File: config.mk
export PLATFORM = ihp-sg13g2
export DESIGN_NAME = mdu_iterative
export DESIGN_NICKNAME = d
export VERILOG_FILES = /design/src/rtl/mdu_pkg.sv /design/src/rtl/mdu_bolucu.sv /design/src/rtl/mdu_iterative.sv
export SDC_FILE = /design/constraint.sdc
export NUM_CORES = 2
export LEC_CHECK = 0
export ABC_AREA = 1
export BUFFER_PORTS_ARGS = -buffer_cell sg13g2_buf_2
export CORE_MARGIN = 22
export CORE_UTILIZATION = 45
export DETAILED_ROUTE_END_ITERATION = 6
export GPL_ROUTABILITY_DRIVEN = 0
export GPL_TIMING_DRIVEN = 0
export PLACE_DENSITY = 0.57
export SYNTH_ARGS = -nofsm -noshare
export SYNTH_HDL_FRONTEND = slang
export SYNTH_SLANG_ARGS = --single-unit
File: constraint.sdc
create_clock -name clk -period 7.6 [get_ports clk]
set_clock_uncertainty 0.2 [all_clocks]
set_input_delay 0.76 -clock clk [delete_from_list [all_inputs] [get_ports clk]]
set_output_delay 0.76 -clock clk [all_outputs]
set_load 0.01 [all_outputs]
File: src/rtl/mdu_pkg.sv
// mdu_pkg: shared funct3 codes, FSM state encoding and default XLEN for the multiply-divide unit
package mdu_pkg;
    localparam int XLEN_DEFAULT = 32;
    localparam logic [2:0] F3_MUL    = 3'b000;
    localparam logic [2:0] F3_MULH   = 3'b001;
    localparam logic [2:0] F3_MULHSU = 3'b010;
    localparam logic [2:0] F3_MULHU  = 3'b011;
    localparam logic [2:0] F3_DIV    = 3'b100;
    localparam logic [2:0] F3_DIVU   = 3'b101;
    localparam logic [2:0] F3_REM    = 3'b110;
    localparam logic [2:0] F3_REMU   = 3'b111;
    typedef enum logic [2:0] {S_IDLE, S_MUL, S_DIV, S_FIX, S_DIVSP, S_DONE} state_t;
endpackage

File: src/rtl/mdu_bolucu.sv
// mdu_bolucu: radix-2 non-restoring divider core; ports clk, rst, start, abort, dividend/divisor magnitudes in, busy, done, quot, raw signed rem (uncorrected) out
module mdu_bolucu #(
    parameter int XLEN = 32
) (
    input  logic            clk,
    input  logic            rst,
    input  logic            start,
    input  logic            abort,
    input  logic [XLEN-1:0] dividend,
    input  logic [XLEN-1:0] divisor,
    output logic            busy,
    output logic            done,
    output logic [XLEN-1:0] quot,
    output logic [XLEN:0]   rem
);
    localparam int CW = $clog2(XLEN) + 1;
    logic [XLEN-1:0] dvs;
    logic [CW-1:0]   cnt;
    logic [XLEN+1:0] r_sh, r_nx;
    assign r_sh = {rem, quot[XLEN-1]};
    assign r_nx = rem[XLEN] ? r_sh + {2'b0, dvs} : r_sh - {2'b0, dvs};
    always_ff @(posedge clk) begin
        if (rst || abort) begin
            busy <= 1'b0;
            done <= 1'b0;
            cnt  <= '0;
            rem  <= '0;
            quot <= '0;
            dvs  <= '0;
        end else if (start) begin
            busy <= 1'b1;
            done <= 1'b0;
            cnt  <= '0;
            rem  <= '0;
            quot <= dividend;
            dvs  <= divisor;
        end else if (busy) begin
            rem  <= r_nx[XLEN:0];
            quot <= {quot[XLEN-2:0], ~r_nx[XLEN+1]};
            cnt  <= cnt + CW'(1);
            if (cnt == CW'(XLEN - 1)) begin
                busy <= 1'b0;
                done <= 1'b1;
                cnt  <= '0;
            end
        end
    end
endmodule

File: src/rtl/mdu_iterative.sv
// mdu_iterative: sequential RV M-extension unit; ports clk, rst, in_valid/in_ready, funct3, s1, s2, tag_in, flush, out_valid/out_ready, d3, tag_out; optional divide result cache under MDU_DIV_CACHE_EN
module mdu_iterative
    import mdu_pkg::*;
#(
    parameter int XLEN    = XLEN_DEFAULT,
    parameter int MUL_LAT = 2,
    parameter int TAG_W   = 5
) (
    input  logic             clk,
    input  logic             rst,
    input  logic             in_valid,
    output logic             in_ready,
    input  logic [2:0]       funct3,
    input  logic [XLEN-1:0]  s1,
    input  logic [XLEN-1:0]  s2,
    input  logic [TAG_W-1:0] tag_in,
    input  logic             flush,
    output logic             out_valid,
    input  logic             out_ready,
    output logic [XLEN-1:0]  d3,
    output logic [TAG_W-1:0] tag_out
);
    state_t            state;
    logic [1:0]        op;
    logic [1:0]        mcnt;
    logic [XLEN-1:0]   a_q, b_q, min_neg, a_mag, b_mag, bq_mag, quo, rem, r_fix, sp_res, cache_d, div_quo;
    logic [XLEN:0]     div_rem;
    logic [2*XLEN-1:0] ma, mb, prod, mul_res;
    logic              accept, in_sgn, in_sp, hit_in, hit_lat, div_go, div_busy, div_done, sgn, neg_q, neg_r;
    assign accept  = in_valid && in_ready && !flush;
    assign in_sgn  = !funct3[0];
    assign min_neg = {1'b1, {(XLEN-1){1'b0}}};
    assign in_sp   = (s2 == '0) || (in_sgn && s1 == min_neg && &s2);
    assign a_mag   = (in_sgn && s1[XLEN-1]) ? -s1 : s1;
    assign b_mag   = (in_sgn && s2[XLEN-1]) ? -s2 : s2;
    assign div_go  = accept && funct3[2] && !in_sp && !hit_in;
    // rs1 is signed for all but MULHU, rs2 only for MUL/MULH; a 2*XLEN wrap-around product keeps the needed bits exact
    assign ma      = {{XLEN{op != F3_MULHU[1:0] && a_q[XLEN-1]}}, a_q};
    assign mb      = {{XLEN{!op[1] && b_q[XLEN-1]}}, b_q};
    assign prod    = ma * mb;
    if (MUL_LAT == 1) begin : g_comb
        assign mul_res = prod;
    end else begin : g_pipe
        logic [2*XLEN-1:0] pipe [MUL_LAT-1];
        always_ff @(posedge clk) begin
            pipe[0] <= prod;
            for (int i = 1; i < MUL_LAT - 1; i++) pipe[i] <= pipe[i-1];
        end
        assign mul_res = pipe[MUL_LAT-2];
    end
    // non-restoring leaves a negative remainder one divisor short; quotient bits are already final
    assign sgn     = !op[0];
    assign neg_q   = sgn && (a_q[XLEN-1] ^ b_q[XLEN-1]);
    assign neg_r   = sgn && a_q[XLEN-1];
    assign bq_mag  = (sgn && b_q[XLEN-1]) ? -b_q : b_q;
    assign r_fix   = div_rem[XLEN] ? div_rem[XLEN-1:0] + bq_mag : div_rem[XLEN-1:0];
    assign quo     = neg_q ? -div_quo : div_quo;
    assign rem     = neg_r ? -r_fix : r_fix;
    assign sp_res  = (b_q == '0) ? (op[1] ? a_q : '1) : (op[1] ? '0 : a_q);
`ifdef MDU_DIV_CACHE_EN
    logic            c_vld, c_sgn;
    logic [XLEN-1:0] c_s1, c_s2, c_quo, c_rem;
    assign hit_in  = c_vld && s1 == c_s1 && s2 == c_s2 && in_sgn == c_sgn;
    assign hit_lat = c_vld && a_q == c_s1 && b_q == c_s2 && sgn == c_sgn;
    assign cache_d = op[1] ? c_rem : c_quo;
    always_ff @(posedge clk) begin
        if (rst || flush) begin
            c_vld <= 1'b0;
            c_sgn <= 1'b0;
            c_s1  <= '0;
            c_s2  <= '0;
            c_quo <= '0;
            c_rem <= '0;
        end else if (state == S_FIX) begin
            c_vld <= 1'b1;
            c_sgn <= sgn;
            c_s1  <= a_q;
            c_s2  <= b_q;
            c_quo <= quo;
            c_rem <= rem;
        end
    end
`else
    assign hit_in  = 1'b0;
    assign hit_lat = 1'b0;
    assign cache_d = '0;
`endif
    mdu_bolucu #(.XLEN(XLEN)) u_div (
        .clk      (clk),
        .rst      (rst),
        .start    (div_go),
        .abort    (flush),
        .dividend (a_mag),
        .divisor  (b_mag),
        .busy     (div_busy),
        .done     (div_done),
        .quot     (div_quo),
        .rem      (div_rem)
    );
    always_ff @(posedge clk) begin
        if (rst) begin
            state     <= S_IDLE;
            in_ready  <= 1'b1;
            out_valid <= 1'b0;
            d3        <= '0;
            tag_out   <= '0;
            op        <= '0;
            a_q       <= '0;
            b_q       <= '0;
            mcnt      <= '0;
        end else if (flush) begin
            state     <= S_IDLE;
            in_ready  <= 1'b1;
            out_valid <= 1'b0;
        end else begin
            case (state)
                S_IDLE: if (accept) begin
                    state    <= !funct3[2] ? S_MUL : (in_sp || hit_in) ? S_DIVSP : S_DIV;
                    in_ready <= 1'b0;
                    op       <= funct3[1:0];
                    a_q      <= s1;
                    b_q      <= s2;
                    tag_out  <= tag_in;
                    mcnt     <= '0;
                end
                S_MUL: begin
                    mcnt <= mcnt + 2'd1;
                    if (mcnt == 2'(MUL_LAT - 1)) begin
                        state     <= S_DONE;
                        out_valid <= 1'b1;
                        d3        <= (op == F3_MUL[1:0]) ? mul_res[XLEN-1:0] : mul_res[2*XLEN-1:XLEN];
                    end
                end
                S_DIV: if (div_done && !div_busy) state <= S_FIX;
                S_FIX: begin
                    state     <= S_DONE;
                    out_valid <= 1'b1;
                    d3        <= op[1] ? rem : quo;
                end
                S_DIVSP: begin
                    state     <= S_DONE;
                    out_valid <= 1'b1;
                    d3        <= hit_lat ? cache_d : sp_res;
                end
                S_DONE: if (out_ready) begin
                    state     <= S_IDLE;
                    in_ready  <= 1'b1;
                    out_valid <= 1'b0;
                end
                default: state <= S_IDLE;
            endcase
        end
    end
endmodule

Word-level counts from Yosys, hierarchy flattened:

Memories as Yosys holds them, arrays and structs flattened.
Cells that the tools add are included.

* memory bits (read-only): 0
* bits in registers: 215
* word-level logic and storage cells: 120
* memory bits (writable): 64
* latch bits: 0
* memories kept: 1

* magnitude comparators: 0
* equal/unequal tests: 13
* divide/modulo/power cells: 0
* bitwise logic cells: 3
* add/subtract/negate cells: 10
* muxes and demuxes: 35
* reduce and logical (&&, ||, !) cells: 42
* multipliers: 1
* shift-type cells: 0

Memory list
* g_pipe.pipe: words 1, bits a word 64, rd ports 1, clocked after memory_dff 0, write ports 1, RTL line mdu_iterative.sv:44 `logic [2*XLEN-1:0] pipe [MUL_LAT-1];`

Operator list (count)
* $mux W32: 14
* $neg A32 Y32: 5
* $pmux W32 S3: 1
* $logic_not A32 Y1: 2
* $mul A33 B33 Y64: 1
* $add A34 B32 Y34: 1
* $mux W34: 1
* $sub A34 B32 Y34: 1
* $add A32 B32 Y32: 1
* $eq A32 B32 Y1 const B: 1
* $reduce_and A32 Y1: 1
* $mux W3: 6
* $pmux W3 S5: 1
* $reduce_and A3 Y1: 5
* $logic_and A1 B1 Y1: 14
* $ne A2 B2 Y1 const B: 5
* $mux W1: 7
* $add A6 B1 Y6 const B: 1
* $eq A3 B2 Y1 const B: 2
* $eq A3 B3 Y1 const B: 2
* $eq A6 B5 Y1 const B: 1
* $logic_not A1 Y1: 6
* $mux W6: 1
* $reduce_bool A2 Y1: 3
* other kinds (16): 21

Logic depth before layout (Yosys ltp):

* depth after elaboration: 9
* gate-level depth with buffers: 82

Hierarchy:

A second synthesis with hierarchy kept.

* cells, all modules: 10459
* area total of the unflattened synthesis: 114160.0 um^2

Modules (own cells, without submodules)
* mdu_iterative: sequential area each 8524.1 um^2, cells each 9636, times used 1, area an instance 102694.9 um^2
* mdu_bolucu: sequential area each 5143.8 um^2, cells each 823, times used 1, area an instance 11465.2 um^2

Least setup slack after synthesis:

No wires, ideal clock.

* kind: register to register
* start: register a_q[6]
* end: memory g_pipe.pipe[0][62] (netlist bit)
* stages on the path, launching flop included: 61
* required time: 7.282 ns
* buffers on the path: 3
* arrival: 4.413 ns
* path slack: 2.869 ns
* path through: dfrbpq_1 -> buf_16 -> buf_16 -> buf_16 -> nand2_1 -> xor2_1 -> xnor2_1 -> xor2_1 -> a21oi_1 -> xnor2_1 -> xnor2_1 -> xor2_1 -> xnor2_1 -> xor2_1 -> xor2_1 -> xor2_1 -> xor2_1 -> xor2_1 -> [25 not listed] -> nand2_2 -> nand2_2 -> nand2_2 -> nand2_2 -> nand2_2 -> nand2_2 -> nand2_2 -> nand2_2 -> nand2_2 -> nand2_2 -> nand2_2 -> nand2_2 -> nand2_2 -> nand2_2 -> nand2_2 -> nand2_1 -> nand2_2 -> nand2_2

* word-level cells in the longest chain between the ends: 1

Ends and longest elaborated chain
* start, declared: RTL line mdu_iterative.sv:26 `logic [XLEN-1:0] a_q, b_q, min_neg, a_mag, b_mag, bq_mag, quo, rem, r_fix, sp_res, cache_d, div_quo;`
* start signal, assigned: RTL line mdu_iterative.sv:108 `a_q <= '0;`
* start signal, assigned: RTL line mdu_iterative.sv:121 `a_q <= s1;`
* $mul A33 B33 Y64: RTL line mdu_iterative.sv:40 `assign prod = ma * mb;`
* named net prod[62]: RTL line mdu_iterative.sv:28 `logic [2*XLEN-1:0] ma, mb, prod, mul_res;`
* end, declared: RTL line mdu_iterative.sv:44

The timed path passes the listed nets, and every way through them passes these cells.

Worst setup path in the final report:

* start: register a_q[18]
* end: memory g_pipe.pipe[0][61] (netlist bit)

The elaborated chain is that of the path after synthesis.

==> reports/results.ini <==
[status]
status=finished, final reports clean

[sta]
drv_slew=0
setup_viol=0
relSlewSlack_pct=81.0
period_share_pct=90.7
tns_ns=0
fmax_mhz=145
rsz0062_at_grt=false
tightestPinTransition_ns=0.477
hold_ws_ns=0.0889
min_period_ns=6.90
drv_fanout=0
hold_viol=0

[critical_path]
cp_max_fo=8
cpMostUsedCell=xor2_1
critPathKind=reg -> reg
critPathTopFamily=XOR/XNOR gates
crit_path_end_kind=flip-flop
cp-start-kind=flip-flop
slowest_stage=buf_1
crit_arrival_ns=6.81
worstPathRequired_ns=7.51
cp_num_buf_inv=10
max_stage_delay_ns=0.34

[die]
nWellTaps=0
die_y_microns=552
io_pins=116
coreArea_sq_um=257000
start_util_pct=45.2
dieArea_sq_um=305000
die_w_microns=552
num_rows=134

[place]
dp.cells=11300
io_buffers=80
dp_hpwl_mm=297

[cts]
root_buffer=buf_16
cts.sinks=279
numCtsBuffers=44
ctsHoldBuffers=0
clk_pin_slew_worst_paths_ns=0.02
cts.htree.levels=3
clockBufferDepth=3
cts_tree=built
clock_latency_ns=0.29

[yosys]
synth_simple_gate_area_share_pct=30.7
synth.area.top_cells=xor2_1 (16%), xnor2_1 (12%), nand2_1 (12%), dfrbpq_1 (12%), a21oi_1 (6.9%)
synthXorXnorAreaFrac_pct=28.5
ys_ff_latch=279
synth_compound_area_share_pct=16.3
synth_cells=10600
synth_seq_area_share_pct=11.8
synth_comb_area_leader=simple AND/OR/NAND/NOR gates
yosys_warnings=1
yosys.area.top_type=xor2_1
synth_mux_area_share_pct=0.455
ys.flop_type=dfrbpq_1
avgSynthCellArea_sq_um=10.9
ys_types=41
yosysTopAreaCellShare_pct=16.0
syn_area_sq_um=116000

[routing]
num_vias=68000
drc_errors=0
dr.first_iter.drc_count=4198
wl_mm=335
drtPass1Iterations=5
wl_per_cell_microns=29.5
vias_per_cell=5.98
antenna_left=0

[grt]
antenna_found_initial=6
grt.overflow.total=0
grt_max_degree=9
grt_usage_pct=13.8
grt_pass1_wl_mm=480
grt_pass1_vias=64800

[job]
maxCapViolations=0

[hold_path]
hp-class=reg -> reg

[final_layout]
layout-drive-gt1-share_pct=7.91
nets=11400
area_growth_pct=6.53
layout.cells.non_filler=11400

[power_and_ir_drop]
p_total_mw=11.1
ir_drop_mv=13.2
p_per_area_nw_per_um2=89.4
p_leak_nw=8780

==> layer usage <==
layer	global-route usage [%]	part of all wire [%]	up-vias	routed length [microns]
Metal5	0	0.17	-	567
Metal4	1.75	8.0	54	27000
Metal3	22.7	44	2467	149000
Metal2	32.0	47	31100	159000
Metal1	-	-	34400	-
==> state kept, by name (all words and copies together), names as in the netlist, 3 cells and up <==
name,cells
tag_out,5
u_div.cnt,6
state,3
u_div.rem,33
a_q,32
b_q,32
u_div.quot,32
g_pipe.pipe,64
u_div.dvs,32
d3,32
==> cell type report <==
type,count,area [sq um]
clock inverter,1,5.44
fill,16500,133000
multi-input combinational,8609,88200
buffer,615,8060
clock buffer,49,2220
inverter,1104,6120
timing repair buffer,435,3310
antenna,4,21.8
sequential,279,13700
tie,279,2020
==> through the flow <==
stage	cell area (sq um)	setup WS, ns	util [%]
finish	124000	0.704	48.1
global route	124000	0.00517	48.1
CTS	124000	0.112	48.1
detailed placement	121000	0.140	47.2
global placement	119000	1.26	46.2
floorplan	118000	2.87	-
==> power by group <==
part           total [mW]  internal, mW  switching [mW]
clock                1.44         0.938           0.498
sequential           2.47          2.37           0.100
combinational        7.14          2.73            4.41
==> timing repair <==
item,4_1_cts,5_1_grt
setup buffers,0,1
gates resized for setup,0,3
endpoints found under the setup margin,0,9
==> worst reg2reg max path: cells and delay by family, from the launching register on <==
kind	cells	stage delay, ns
simple gates	14	1.28
compound gates	2	0.30
xor+xnor	15	2.79
flops	1	0.21
buf+inv	10	1.98
==> Yosys cell counts (49+ instances only) <==
| cell type | number |
|---|---|
| a21o_1 | 277 |
| a21oi_1 | 882 |
| nand2b_1 | 288 |
| buf_8 | 59 |
| inv_1 | 1056 |
| o21ai_1 | 595 |
| nand2_1 | 1906 |
| xnor2_1 | 998 |
| buf_4 | 68 |
| and2_1 | 323 |
| buf_16 | 49 |
| buf_1 | 288 |
| xor2_1 | 1281 |
| dfrbpq_1 | 279 |
| nor2_1 | 881 |
| nor2b_1 | 148 |
| buf_2 | 151 |
| nand2_2 | 298 |
| nand3_1 | 342 |
| a22oi_1 | 100 |
==> layout by cell type, fill, tap and decap left out, types with 28 or more instances in the layout <==
| cell type | n |
|---|---|
| a21o_1 | 277 |
| a21oi_1 | 882 |
| a221oi_1 | 36 |
| a22oi_1 | 100 |
| and2_1 | 323 |
| buf_1 | 640 |
| buf_16 | 98 |
| buf_2 | 234 |
| buf_4 | 68 |
| buf_8 | 59 |
| dfrbpq_1 | 279 |
| inv_1 | 1056 |
| inv_2 | 44 |
| mux2_1 | 28 |
| nand2_1 | 1906 |
| nand2_2 | 298 |
| nand2b_1 | 288 |
| nand3_1 | 342 |
| nand3b_1 | 38 |
| nor2_1 | 881 |
| nor2_2 | 30 |
| nor2b_1 | 148 |
| nor3_1 | 37 |
| o21ai_1 | 595 |
| tiehi | 279 |
| xnor2_1 | 998 |
| xor2_1 | 1281 |
==> worst paths after layout <==
| kind | from | endpoint | slack [ns] | cells after the start |
|---|---|---|---|---|
| setup / recovery | a_q[18] | g_pipe.pipe[0][61] | 0.70 | 41 |
| hold / removal | tag_out[2] | tag_out[2] | 0.09 | 2 |
| setup reg to reg | a_q[18] | g_pipe.pipe[0][61] | 0.70 | 41 |
| hold reg to reg | tag_out[2] | tag_out[2] | 0.09 | 2 |
==> logic make-up (layout without fill, tap and decap cells) <==
kind of cell	after synthesis	after routing
buffers and inverters	1719	2204
DFF	279	279
xor gates and xnor gates	2279	2279
muxes	29	29
AOI/OAI and AO/OA	1918	1918
other	1	283
and+or+nand+nor	4383	4383
(Power assumes the default switching activity.)
